## config.mk

```make
export PLATFORM = asap7
export DESIGN_NAME = debouncer_multi
export DESIGN_NICKNAME = d
export VERILOG_FILES = /design/src/rtl/debouncer_pkg.sv /design/src/rtl/debounce_channel.sv /design/src/rtl/debouncer_multi.sv
export SDC_FILE = /design/constraint.sdc
export NUM_CORES = 1
export LEC_CHECK = 0
export BUFFER_PORTS_ARGS = -buffer_cell BUFx2_ASAP7_75t_R
export CAP_MARGIN = 5
export CORE_MARGIN = 1
export CORE_UTILIZATION = 43
export CORNER = BC
export CTS_BUF_LIST = BUFx8_ASAP7_75t_R
export DETAILED_ROUTE_END_ITERATION = 10
export GPL_ROUTABILITY_DRIVEN = 0
export REMOVE_ABC_BUFFERS = 1
export SETUP_SLACK_MARGIN = 2.0
export SLEW_MARGIN = 40
export SYNTH_ARGS = -nofsm -noshare
export SYNTH_HDL_FRONTEND = slang
export SYNTH_SLANG_ARGS = --single-unit
```

## constraint.sdc

```tcl
# times in ps, capacitances in fF
create_clock -name clk -period 245 [get_ports clk]
set_input_delay 36.75 -clock clk [delete_from_list [all_inputs] [get_ports clk]]
set_output_delay 36.75 -clock clk [all_outputs]
set_load 2 [all_outputs]
```

## src/rtl/debouncer_pkg.sv

```systemverilog
// Shared constants and elaboration-time helpers for the multi-channel debouncer.
package debouncer_pkg;

    localparam int CHANNELS_MIN  = 1;
    localparam int CHANNELS_MAX  = 32;
    localparam int DB_CYCLES_MIN = 2;

    // Converts a time in (1/units_per_s) seconds into clock cycles.
    function automatic int cycles_from_time(input int clk_hz, input int units_per_s, input int t);
        longint c;
        c = longint'(clk_hz / units_per_s) * longint'(t);
        return int'(c);
    endfunction

    function automatic int cnt_width(input int cycles);
        return $clog2(cycles + 1);
    endfunction

endpackage

```

## src/rtl/debounce_channel.sv

```systemverilog
// One debounced input: 2-flop synchronizer, stability counter, edge pulses and,
// with DEBOUNCER_LONG_PRESS_EN defined, a long-press detector.
module debounce_channel
    import debouncer_pkg::*;
#(
    parameter int   DB_CYCLES = 1000,
    parameter logic INIT      = 1'b0
`ifdef DEBOUNCER_LONG_PRESS_EN
    ,
    parameter int   LP_CYCLES = 1000
`endif
) (
    input  logic clk,
    input  logic rst_n,
    input  logic sig_raw,
    input  logic en,
    output logic level,
    output logic rise,
    output logic fall,
    output logic long_press
);

    localparam int               DB_W    = cnt_width(DB_CYCLES);
    localparam logic [DB_W-1:0]  DB_LAST = DB_W'(DB_CYCLES - 1);

    logic [1:0]      sync_q;
    logic [DB_W-1:0] db_cnt;
    logic            differ;

    always_ff @(posedge clk or negedge rst_n) begin
        if (!rst_n) sync_q <= {2{INIT}};
        else        sync_q <= {sync_q[0], sig_raw};
    end

    assign differ = sync_q[1] ^ level;

    // The counter tops out at DB_LAST: reaching it while still differing flips the level.
    always_ff @(posedge clk or negedge rst_n) begin
        if (!rst_n) begin
            level  <= INIT;
            db_cnt <= '0;
            rise   <= 1'b0;
            fall   <= 1'b0;
        end else begin
            rise <= 1'b0;
            fall <= 1'b0;
            if (!en || !differ) begin
                db_cnt <= '0;
            end else if (db_cnt == DB_LAST) begin
                level  <= ~level;
                db_cnt <= '0;
                rise   <= ~level;
                fall   <= level;
            end else begin
                db_cnt <= db_cnt + DB_W'(1);
            end
        end
    end

`ifdef DEBOUNCER_LONG_PRESS_EN
    localparam int              LP_W    = cnt_width(LP_CYCLES);
    localparam logic [LP_W-1:0] LP_MAX  = LP_W'(LP_CYCLES);
    localparam logic [LP_W-1:0] LP_LAST = LP_W'(LP_CYCLES - 1);

    logic [LP_W-1:0] lp_cnt;

    // Saturating at LP_MAX suppresses repeat pulses until the level drops.
    always_ff @(posedge clk or negedge rst_n) begin
        if (!rst_n) begin
            lp_cnt     <= '0;
            long_press <= 1'b0;
        end else begin
            long_press <= 1'b0;
            if (!en || !level) begin
                lp_cnt <= '0;
            end else if (lp_cnt != LP_MAX) begin
                lp_cnt <= lp_cnt + LP_W'(1);
                if (lp_cnt == LP_LAST) long_press <= 1'b1;
            end
        end
    end
`else
    assign long_press = 1'b0;
`endif

endmodule

```

## src/rtl/debouncer_multi.sv

```systemverilog
// Multi-channel switch debouncer with edge pulses; long-press pulses are built
// only when DEBOUNCER_LONG_PRESS_EN is defined (otherwise long_o is tied low).
module debouncer_multi
    import debouncer_pkg::*;
#(
    parameter int   clock_freq      = 100_000_000,
    parameter int   debounce_time   = 1000,
    parameter logic initial_value   = 1'b0,
    parameter int   channels        = 4,
    parameter int   long_press_time = 1000
) (
    input  logic                clk,
    input  logic                rst_n,
    input  logic [channels-1:0] signal_i,
    input  logic [channels-1:0] en_i,
    output logic [channels-1:0] signal_o,
    output logic [channels-1:0] rise_o,
    output logic [channels-1:0] fall_o,
    output logic [channels-1:0] long_o
);

    localparam int DB_CYCLES = cycles_from_time(clock_freq, 1_000_000, debounce_time);
    localparam int LP_CYCLES = cycles_from_time(clock_freq, 1_000, long_press_time);

    if (channels < CHANNELS_MIN || channels > CHANNELS_MAX) begin : g_bad_channels
        $error("debouncer_multi: channels=%0d outside %0d..%0d", channels, CHANNELS_MIN, CHANNELS_MAX);
    end
    if (DB_CYCLES < DB_CYCLES_MIN) begin : g_bad_db
        $error("debouncer_multi: DB_CYCLES=%0d below %0d", DB_CYCLES, DB_CYCLES_MIN);
    end
    if (LP_CYCLES < 1) begin : g_bad_lp
        $error("debouncer_multi: LP_CYCLES=%0d must be at least 1", LP_CYCLES);
    end

    // Reset asserts asynchronously but releases two clocks later, aligned to clk.
    logic [1:0] rst_q;
    logic       rst_int_n;

    always_ff @(posedge clk or negedge rst_n) begin
        if (!rst_n) rst_q <= 2'b00;
        else        rst_q <= {rst_q[0], 1'b1};
    end

    assign rst_int_n = rst_q[1];

    for (genvar i = 0; i < channels; i++) begin : g_ch
        debounce_channel #(
            .DB_CYCLES (DB_CYCLES),
            .INIT      (initial_value)
`ifdef DEBOUNCER_LONG_PRESS_EN
            ,
            .LP_CYCLES (LP_CYCLES)
`endif
        ) u_ch (
            .clk        (clk),
            .rst_n      (rst_int_n),
            .sig_raw    (signal_i[i]),
            .en         (en_i[i]),
            .level      (signal_o[i]),
            .rise       (rise_o[i]),
            .fall       (fall_o[i]),
            .long_press (long_o[i])
        );
    end

endmodule

```

==> impl_metrics.env, run 1 <==
export IMPL_combPwrFrac_pct=7.2
export IMPL_clkPwrFrac_pct=50.0
export IMPL_seq_power_share_pct=42.8
export IMPL_hold_viol=0
export IMPL_crit_path_end_kind="flop"
export IMPL_rows=43
export IMPL_synth_cell_types=22
export IMPL_power_density_mw_per_mm2=10900
export IMPL_initial_core_util_pct=44.4
export IMPL_synth_most_common_cell="DFFASRHQNx1"
export IMPL_power_leakage_nw=31.7
export IMPL_hpwl_um=637
export IMPL_drv_slew=0
export IMPL_setup_viol=0
export IMPL_antennaDiodeCount=0
export IMPL_ant_nets=0
export IMPL_drv_cap=0
export IMPL_synth_area_leaders="DFFASRHQNx1, AND3x1, XOR2x2"
export IMPL_nFillCells=731
export IMPL_clock_sinks=90
export IMPL_synth_top_cell_area_share_pct=56.0
export IMPL_rsz0062_at_grt="no"
export IMPL_clk_pin_slew_ps=15
export IMPL_io_buffers=21
export IMPL_pre_cts_ws_ps=13.4
export IMPL_wl_m3_um=442
export IMPL_peakVddDrop_mv=4.33
export IMPL_ff_latch_area_um2=34.1
export IMPL_h_tree_depth=3
export IMPL_cp_buffers_inverters=0
export IMPL_cts_tree="done"
export IMPL_crit_path_cell_trace="OR5x1 -> OR5x1 -> OR3x1 -> XOR2x2 -> AND3x1"
export IMPL_syn_inst=382
export IMPL_fmax_ghz=4.32
export IMPL_switching_share_pct=32.1
export IMPL_nets=515
export IMPL_grt_max_degree=68
export IMPL_synth_seq_cells=90
export IMPL_start_kind="flop"
export IMPL_crit_family="simple AND/OR/NAND/NOR gates"
export IMPL_p_int_mw=0.527
export IMPL_syn_to_final_growth_pct=17.0
export IMPL_power_switching_mw=0.249
export IMPL_routed_via_density=6.14
export IMPL_syn_area_um2=60.9
export IMPL_dr_wl_m4_um=57
export IMPL_synth_area_leader_cell="DFFASRHQNx1"
export IMPL_die_y_um=13.9
export IMPL_tns_ps=0
export IMPL_arrival_ps=261
export IMPL_clk_latency_ps=43
export IMPL_drive_gt1_share_pct=23.9
export IMPL_critPathSlowestCell="DFFASRHQNx1"
export IMPL_crit_fanout=5
export IMPL_grt_pass1_wl_mm=1.57
export IMPL_slowest_delay_ps=54
export IMPL_cts_buffers=9
export IMPL_cts_resized=0
export IMPL_cts_path_max_buffers=2
export IMPL_core_area_um2=137
export IMPL_multi_input_area_um2=23.3
export IMPL_seq_area_frac_synth_pct=56.0
export IMPL_status="complete, no violations"
export IMPL_die_w_um=13.9
export IMPL_layout_setup_ws_ps=13.3
export IMPL_worstPathRequired_ps=274
export IMPL_finalCritPeriodShare_pct=94.6
export IMPL_criticalPathCategory="reg -> reg"
export IMPL_cpMostUsedCell="OR5x1"
export IMPL_finalCriticalPeriod_ps=232
export IMPL_synth_warnings=1
export IMPL_max_slew_margin_pct=65.1
export IMPL_grt_pass1_vias=3485
export IMPL_drc=0
export IMPL_wl_um=911
export IMPL_gr_usage_all_layers_pct=6.24
export IMPL_wl_m2_um=388
export IMPL_postSynth_topFlopCell="DFFASRHQNx1"
export IMPL_tightest_slew_ps=112
export IMPL_grt_overflow_total=0
export IMPL_routed_via_count=3661
export IMPL_holdCritPathClass="in -> reg"
export IMPL_dieArea_um2=193
export IMPL_synth_avg_cell_area_um2=0.160
export IMPL_async_reset_ff_share_pct=100
export IMPL_first_iter_violations=121
export IMPL_skew_ps=3.63
export IMPL_first_pass_iters=4
export IMPL_root_buffer="BUFx8"
export IMPL_routedWlPerCell_um=1.53
export IMPL_pin_count=26
export IMPL_synthTopCellsByCount="DFFASRHQNx1, AND3x1, INVx1"
## worst register-to-register path, stage delays in order (launching register included)
cell and delay (ps):
DFFASRHQNx1 54, OR5x1 44, OR5x1 43, OR3x1 32
XOR2x2 28, AND3x1 18
## per-layer routing
| layer | global-route usage [%] | share of wire (%) | vias to the layer above |
|---|---|---|---|
| M3 | 11.9 | 49 | 108 |
| M5 | 2.40 | 2.4 | 0 |
| M4 | 2.11 | 6.3 | 20 |
| M2 | 14.4 | 43 | 2115 |
| M1 | - | - | 1418 |
| M7 | 0 | 0 | - |
| M6 | 0 | 0 | 0 |
## sequential cells by signal (all words and copies together), names as in the netlist
signal            cells
g_ch.u_ch.sync_q      8
g_ch.u_ch.db_cnt     68
g_ch.u_ch.level       4
g_ch.u_ch.rise        4
rst_q                 2
g_ch.u_ch.fall        4
## cells in the final DEF (no fill, tap or decap)
| master | synthesis | routed |
|---|---|---|
| TIEHIx1 | 1 | 91 |
| DFFASRHQNx1 | 90 | 90 |
| AND3x1 | 56 | 56 |
| INVx1 | 35 | 34 |
| NAND2x1 | 34 | 34 |
| BUFx2 | 21 | 27 |
| XOR2x2 | 19 | 19 |
| OR3x1 | 18 | 18 |
| AND2x2 | 17 | 17 |
| OR5x1 | 16 | 16 |
| OR2x2 | 16 | 16 |
| BUFx3 | 4 | 16 |
| OAI21x1 | 15 | 15 |
| AND4x1 | 11 | 11 |
| OR4x1 | 9 | 9 |
| BUFx8 | 0 | 9 |
| NOR2x1 | 8 | 8 |
| XNOR2x2 | 6 | 6 |
| TIELOx1 | 1 | 4 |
| INVx2 | 0 | 3 |
| INVx3 | 0 | 3 |
| AOI21x1 | 2 | 2 |
| INVx5 | 0 | 2 |
| AND3x2 | 1 | 1 |
| AND2x4 | 1 | 1 |
| NOR2x2 | 1 | 1 |
| BUFx6f | 0 | 1 |
## per-stage QoR
| step | instances | hold slack, ps | power [mW] | cell area [um^2] | util (%) |
|---|---|---|---|---|---|
| after detailed placement | 574 | 30.2 | 0.394 | 68.7 | 50.1 |
| after global placement | 574 | 30.0 | 0.394 | 68.7 | 50.1 |
| after CTS | 596 | 3.34 | 0.784 | 71.3 | 51.9 |
| final | 596 | 4.58 | 0.776 | 71.3 | 51.9 |
| after floorplan | 450 | 19.8 | 0.382 | 63.1 | - |
| after global routing | 596 | 2.11 | 0.805 | 71.3 | 51.9 |
## logic make-up after synthesis
family	count (synthesis)	share of synthesized area (%)
simple gates	188	28.4
flops	90	56.0
buf+inv	60	5.60
xor+xnor	25	6.58
compound gates	17	3.25
other cells	2	0.144
## cell type report
| cell class | instances | area share, % |
|---|---|---|
| Sequential cell | 90 | 47.9 |
| Tap cell | 86 | 3.52 |
| Tie cell | 95 | 5.83 |
| Clock inverter | 7 | 0.757 |
| Clock buffer | 9 | 2.21 |
| Inverter | 35 | 2.17 |
| Timing Repair Buffer | 44 | 4.93 |
| Multi-Input combinational cell | 230 | 32.7 |
## path summary, 6_finish.rpt
check,start,endpoint,slack [ps],cells past startpoint
worst max-delay path,g_ch[0].u_ch.db_cnt[0]$_DFF_PN0_,g_ch[0].u_ch.db_cnt[15]$_DFF_PN0_,13,5
worst min-delay path,en_i[2],g_ch[2].u_ch.db_cnt[1]$_DFF_PN0_,5,2
worst max register to register,g_ch[0].u_ch.db_cnt[0]$_DFF_PN0_,g_ch[0].u_ch.db_cnt[15]$_DFF_PN0_,13,5
worst min register to register,g_ch[1].u_ch.sync_q[0]$_DFF_PN0_,g_ch[1].u_ch.sync_q[1]$_DFF_PN0_,30,1
max in group asynchronous,rst_q[1]$_DFF_PN0_,g_ch[0].u_ch.db_cnt[4]$_DFF_PN0_,155,2
min in group asynchronous,rst_n,rst_q[0]$_DFF_PN0_,9,3
## timing repair
action                    4_1_cts  5_1_grt
hold buffers                    6        0
setup buffers                   0        0
hold endpoints to repair        6        0
## power by group through the flow
| stage | registers [mW] | clock network [mW] | logic (mW) |
|---|---|---|---|
| after floorplan | 0.342 | 0 | 0.0400 |
| after global routing | 0.332 | 0.412 | 0.0603 |
| after global placement | 0.340 | 0 | 0.0535 |
| final | 0.332 | 0.387 | 0.0560 |
| after CTS | 0.332 | 0.395 | 0.0561 |
| after detailed placement | 0.341 | 0 | 0.0539 |
Note: power is estimated with default switching activity, not from simulation.
==> inputs of run 2 (changes only) <==
--- a/config.mk
+++ b/config.mk
@@ -18,4 +18,6 @@
 export SLEW_MARGIN = 40
 export SYNTH_ARGS = -nofsm -noshare
 export SYNTH_HDL_FRONTEND = slang
+export SYNTH_HIERARCHICAL = 1
+export SYNTH_MINIMUM_KEEP_SIZE = 0
 export SYNTH_SLANG_ARGS = --single-unit
==> impl_metrics.env, run 2 <==
export IMPL_crit_fanout=12
export IMPL_finalCriticalPeriod_ps=213
export IMPL_tightest_slew_ps=107
export IMPL_use_m4_pct=1.70
export IMPL_fmax_ghz=4.70
export IMPL_wl_m3_um=494
export IMPL_reg2regPathDepth=4
export IMPL_io_buffers=21
export IMPL_clk_pin_slew_ps=14
export IMPL_status="complete, no violations"
export IMPL_synth_area_leaders="DFFASRHQNx1, NAND2x1, XOR2x2"
export IMPL_synth_top_cell_area_share_pct=52.6
export IMPL_routed_via_count=3949
export IMPL_drc=0
export IMPL_first_iter_violations=76
export IMPL_gr_usage_all_layers_pct=6.09
export IMPL_cts_tree="done"
export IMPL_pin_count=26
export IMPL_criticalPathCategory="reg -> reg"
export IMPL_start_kind="flop"
export IMPL_crit_path_end_kind="flop"
export IMPL_hold_viol=0
export IMPL_design_area_um2=74.0
export IMPL_critPathLaunch="g_ch[0].u_ch/db_cnt[0]$_DFF_PN0_"
export IMPL_nets=537
export IMPL_final_cell_mix="TIEHIx1, DFFASRHQNx1, NAND2x1"
export IMPL_dpl_cell_count=600
export IMPL_peakVddDrop_mv=3.11
export IMPL_layout_commonest_cell="TIEHIx1"
export IMPL_core_area_um2=148
export IMPL_synth_simple_area_share_pct=33.1
export IMPL_syn_inst=417
export IMPL_synth_compound_area_share_pct=2.79
export IMPL_crit_path_cell_trace="OR5x1 -> OR4x1 -> XNOR2x2 -> AND2x4"
export IMPL_drive_gt1_share_pct=26.0
export IMPL_dr_wl_m4_um=51
export IMPL_syn_to_final_growth_pct=14.2
export IMPL_grt_overflow_total=0
export IMPL_synthXorXnorAreaFrac_pct=5.94
export IMPL_skew_ps=3.13
export IMPL_power_leakage_nw=32.1
export IMPL_critPathSlowestCell="OR5x1"
export IMPL_wl_um=988
export IMPL_ant_nets=0
export IMPL_final_util_pct=49.9
export IMPL_tns_ps=0
export IMPL_arrival_ps=241
export IMPL_finalNonFillerCells=621
export IMPL_max_slew_margin_pct=66.4
export IMPL_initial_core_util_pct=43.7
export IMPL_routedWlPerCell_um=1.59
export IMPL_clk_latency_ps=42
export IMPL_die_w_um=14.3
export IMPL_holdCritPathClass="in -> reg"
export IMPL_synth_avg_cell_area_um2=0.155
export IMPL_drv_cap=0
export IMPL_synth_comb_area_leader="simple AND/OR/NAND/NOR gates"
export IMPL_synthTopCellsByCount="DFFASRHQNx1, NAND2x1, INVx1"
export IMPL_seq_area_frac_synth_pct=52.6
export IMPL_placed_area_um2=71.5
export IMPL_setup_viol=0
export IMPL_root_buffer="BUFx8"
export IMPL_routed_via_density=6.36
export IMPL_grt_pass1_vias=3686
export IMPL_largest_reg_flops=68
export IMPL_finalCritPeriodShare_pct=86.9
export IMPL_syn_area_um2=64.8
export IMPL_grt_use_m3_pct=12.0
export IMPL_cts_buffers=9
export IMPL_use_m2_pct=13.8
export IMPL_hpwl_um=690
export IMPL_crit_end="g_ch[0].u_ch/db_cnt[15]$_DFF_PN0_"
export IMPL_synth_cell_types=23
export IMPL_h_tree_depth=3
export IMPL_antennaDiodeCount=0
export IMPL_crit_family="simple AND/OR/NAND/NOR gates"
export IMPL_drv_slew=0
export IMPL_synth_most_common_cell="DFFASRHQNx1"
export IMPL_first_pass_iters=3
export IMPL_async_reset_ff_share_pct=100
export IMPL_r2r_end="g_ch[0].u_ch/db_cnt[15]$_DFF_PN0_"
export IMPL_synth_seq_cells=90
export IMPL_die_y_um=14.3
export IMPL_cp_buffers_inverters=0
export IMPL_power_density_mw_per_mm2=10500
export IMPL_rsz0062_at_grt="no"
export IMPL_largest_register="g_ch.u_ch/db_cnt"
export IMPL_slowest_delay_ps=61
export IMPL_largestRegisters="g_ch.u_ch/db_cnt: 68 flops, g_ch.u_ch/sync_q: 8 flops"
export IMPL_postSynth_topFlopCell="DFFASRHQNx1"
export IMPL_wl_m2_um=414
export IMPL_synth_area_leader_cell="DFFASRHQNx1"
export IMPL_synthAdderAreaFrac_pct=0
export IMPL_top_usage_layer="M2"
export IMPL_nFillCells=745
export IMPL_clock_sinks=90
export IMPL_cts_path_max_buffers=2
export IMPL_worstPathRequired_ps=273
export IMPL_cp_depth=4
export IMPL_rows=45
export IMPL_grt_pass1_wl_mm=1.65
export IMPL_grt_max_degree=48
export IMPL_reg2reg_slack_ps=32
export IMPL_r2r_start="g_ch[0].u_ch/db_cnt[0]$_DFF_PN0_"
export IMPL_dieArea_um2=204
export IMPL_synth_warnings=36
[run 2: final cells by class]
class / count / area, um^2 / share of cell area [%]
Tie cell: 95 / 4.16 / 5.61
Tap cell: 90 / 2.62 / 3.55
Clock buffer: 9 / 1.57 / 2.13
Clock inverter: 6 / 0.510 / 0.689
Sequential cell: 90 / 34.1 / 46.1
Inverter: 38 / 1.72 / 2.32
Timing Repair Buffer: 29 / 2.20 / 2.97
Multi-Input combinational cell: 264 / 27.1 / 36.6
[run 2: through the flow]
| stage | power (mW) | worst slack (ps) | hold slack [ps] |
|---|---|---|---|
| final | 0.776 | 32.1 | 4.72 |
| after floorplan | 0.384 | 46.3 | 19.8 |
| after detailed placement | 0.394 | 37.0 | 30.2 |
| after global routing | 0.802 | 28.6 | 1.64 |
| after CTS | 0.784 | 34.4 | 3.43 |
| after global placement | 0.393 | 38.9 | 30.1 |
[run 2: kinds of logic (layout without fill, tap and decap cells)]
| family | after synthesis | count (layout) |
|---|---|---|
| xor gates and xnor gates | 24 | 24 |
| DFF | 90 | 90 |
| buffers and inverters | 54 | 82 |
| other | 9 | 95 |
| AOI/OAI and AO/OA | 16 | 16 |
| and+or+nand+nor | 224 | 224 |
[run 2: routing by layer]
metal,share of wire (%),vias up
M7,0,-
M3,50,147
M4,5.2,28
M5,2.7,0
M6,0,0
M1,-,1531
M2,42,2243
[run 2: worst min-delay path by stage]
stage	startpoint	end	slack, ps	cells past startpoint
2_1_floorplan	rst_n	rst_q[0]$_DFF_PN0_	20	0
3_3_place_gp	rst_n	rst_q[1]$_DFF_PN0_	30	1
3_5_place_dp	rst_n	rst_q[1]$_DFF_PN0_	30	1
4_1_cts	signal_i[2]	g_ch[2].u_ch/sync_q[0]$_DFF_PN0_	3	2
5_1_grt	signal_i[0]	g_ch[0].u_ch/sync_q[0]$_DFF_PN0_	2	2
6_report	signal_i[0]	g_ch[0].u_ch/sync_q[0]$_DFF_PN0_	5	2
[run 2: report_power, final]
part / switching, mW / internal, mW / leakage [nW] / total [mW]
registers: 0.00504 / 0.331 / 9.30 / 0.336
clock network: 0.207 / 0.181 / 1.74 / 0.388
logic: 0.0370 / 0.0146 / 21.1 / 0.0517
total: 0.249 / 0.527 / 32.1 / 0.776
[run 2: worst register-to-register path: cells and delay by family, from the launching register on]
kind	cells	stage delay, ps
AND/OR/NAND/NOR	3	120
flip-flops	1	54
XOR/XNOR	1	26
[run 2: repair_timing]
action,CTS,global route
endpoints found under the hold margin,6,0
setup buffers,0,0
hold buffers,6,0
endpoints found under the setup margin,0,0
resized for setup,0,0
==> inputs of run 3 (changes only) <==
--- a/config.mk
+++ b/config.mk
@@ -7,12 +7,15 @@
 export LEC_CHECK = 0
 export BUFFER_PORTS_ARGS = -buffer_cell BUFx2_ASAP7_75t_R
 export CAP_MARGIN = 5
+export CELL_PAD_IN_SITES_DETAIL_PLACEMENT = 1
+export CELL_PAD_IN_SITES_GLOBAL_PLACEMENT = 1
 export CORE_MARGIN = 1
 export CORE_UTILIZATION = 43
 export CORNER = BC
 export CTS_BUF_LIST = BUFx8_ASAP7_75t_R
 export DETAILED_ROUTE_END_ITERATION = 10
 export GPL_ROUTABILITY_DRIVEN = 0
+export PLACE_DENSITY_LB_ADDON = 0.1
 export REMOVE_ABC_BUFFERS = 1
 export SETUP_SLACK_MARGIN = 2.0
 export SLEW_MARGIN = 40
==> impl_metrics.env, run 3 (synthesis results as in run 2) <==
export IMPL_routedWlPerCell_um=1.72
export IMPL_clk_latency_ps=42
export IMPL_pin_count=26
export IMPL_rows=45
export IMPL_cts_path_max_buffers=2
export IMPL_largestRegisters="g_ch.u_ch/db_cnt: 68 flops, g_ch.u_ch/sync_q: 8 flops"
export IMPL_syn_to_final_growth_pct=14.5
export IMPL_final_cell_mix="TIEHIx1, DFFASRHQNx1, NAND2x1"
export IMPL_power_leakage_nw=32.2
export IMPL_largest_register="g_ch.u_ch/db_cnt"
export IMPL_h_tree_depth=3
export IMPL_tns_ps=0
export IMPL_clock_sinks=90
export IMPL_tightest_slew_ps=85.1
export IMPL_crit_path_end_kind="flop"
export IMPL_power_density_mw_per_mm2=10700
export IMPL_drv_cap=0
export IMPL_max_slew_margin_pct=73.4
export IMPL_root_buffer="BUFx8"
export IMPL_antennaDiodeCount=0
export IMPL_hpwl_um=770
export IMPL_fmax_ghz=4.69
export IMPL_crit_end="g_ch[0].u_ch/db_cnt[15]$_DFF_PN0_"
export IMPL_nFillCells=991
export IMPL_wl_mm=1.07
export IMPL_first_pass_iters=4
export IMPL_nets=537
export IMPL_critPathLaunch="g_ch[0].u_ch/db_cnt[0]$_DFF_PN0_"
export IMPL_dieArea_um2=204
export IMPL_skew_ps=2.65
export IMPL_design_area_um2=74.2
export IMPL_setup_viol=0
export IMPL_die_w_um=14.3
export IMPL_grt_pass1_vias=3948
export IMPL_start_kind="flop"
export IMPL_grt_max_degree=35
export IMPL_layout_commonest_cell="TIEHIx1"
export IMPL_r2r_start="g_ch[0].u_ch/db_cnt[0]$_DFF_PN0_"
export IMPL_holdCritPathClass="in -> reg"
export IMPL_rsz0062_at_grt="no"
export IMPL_finalCritPeriodShare_pct=87.0
export IMPL_reg2reg_slack_ps=32
export IMPL_clk_pin_slew_ps=14
export IMPL_criticalPathCategory="reg -> reg"
export IMPL_r2r_end="g_ch[0].u_ch/db_cnt[15]$_DFF_PN0_"
export IMPL_finalCriticalPeriod_ps=213
export IMPL_peakVddDrop_mv=3.03
export IMPL_die_y_um=14.3
export IMPL_drv_slew=0
export IMPL_first_iter_violations=41
export IMPL_drc=0
export IMPL_status="complete, no violations"
export IMPL_io_buffers=21
export IMPL_finalPower_mw=0.796
export IMPL_largest_reg_flops=68
export IMPL_routed_via_density=6.48
export IMPL_arrival_ps=241
export IMPL_placed_area_um2=71.5
export IMPL_cts_tree="done"
export IMPL_cts_resized=0
export IMPL_grt_overflow_total=0
export IMPL_routed_via_count=4031
export IMPL_crit_fanout=12
export IMPL_cts_buffers=9
export IMPL_initial_core_util_pct=43.7
export IMPL_reg2regPathDepth=4
export IMPL_core_area_um2=148
export IMPL_ant_nets=0
export IMPL_worstPathRequired_ps=273
export IMPL_gr_usage_all_layers_pct=6.74
export IMPL_hold_viol=0
export IMPL_grt_pass1_wl_mm=1.82
export IMPL_drive_gt1_share_pct=26.1
[run 3: routing by layer]
| layer | wire length, um | vias up | GRT usage [%] |
|---|---|---|---|
| M7 | 0 | - | 0 |
| M6 | 0 | 0 | 0 |
| M5 | 25 | 0 | 2.41 |
| M4 | 52 | 26 | 1.76 |
| M3 | 550 | 142 | 14.0 |
| M2 | 444 | 2331 | 14.8 |
| M1 | - | 1532 | - |
[run 3: through the flow]
step | hold WS (ps) | util (%) | setup WS, ps | std cells
2_1_floorplan | 19.8 | - | 46.3 | 487
3_3_place_gp | 30.1 | 48.2 | 38.0 | 600
3_5_place_dp | 30.3 | 48.2 | 35.3 | 600
4_1_cts | 3.56 | 50.0 | 32.7 | 622
5_1_grt | 2.56 | 50.0 | 26.6 | 622
6_report | 4.84 | 50.0 | 31.8 | 622
[run 3: how the worst min path moves through the flow]
stage                 from                               end  slack [ps]  cells after the start
5_1_grt        signal_i[1]  g_ch[1].u_ch/sync_q[0]$_DFF_PN0_           3                      2
2_1_floorplan        rst_n                rst_q[0]$_DFF_PN0_          20                      0
3_3_place_gp         rst_n                rst_q[1]$_DFF_PN0_          30                      1
3_5_place_dp         rst_n                rst_q[0]$_DFF_PN0_          30                      1
6_report           en_i[0]  g_ch[0].u_ch/db_cnt[0]$_DFF_PN0_           5                      2
4_1_cts        signal_i[3]  g_ch[3].u_ch/sync_q[0]$_DFF_PN0_           4                      2
[run 3: what timing repair did]
item,in CTS,in global routing
endpoints found under the hold margin,6,0
hold buffers,6,0
setup buffers,0,0
[run 3: layout make-up]
cell class	instances	area (um^2)	area share (%)
tie	95	4.16	5.60
sequential	90	34.1	46.0
timing repair buffer	29	2.20	2.97
multi-input combinational	264	27.1	36.5
clock inverter	5	0.335	0.452
tap	90	2.62	3.54
clock buffer	11	1.92	2.59
inverter	38	1.72	2.32
[run 3: power breakdown]
part           internal [mW]  total (mW)  leakage (nW)  switching [mW]
Clock                  0.211       0.408          1.89           0.196
Sequential             0.331       0.336          9.30         0.00514
Combinational         0.0146      0.0521          21.1          0.0374
Total                  0.557       0.796          32.2           0.239
[run 3: critical path, stage by stage (launching register included)]
cell and delay (ps):
DFFASRHQNx1 55, OR5x1 60, OR4x1 43, XNOR2x2 25
AND2x4 13
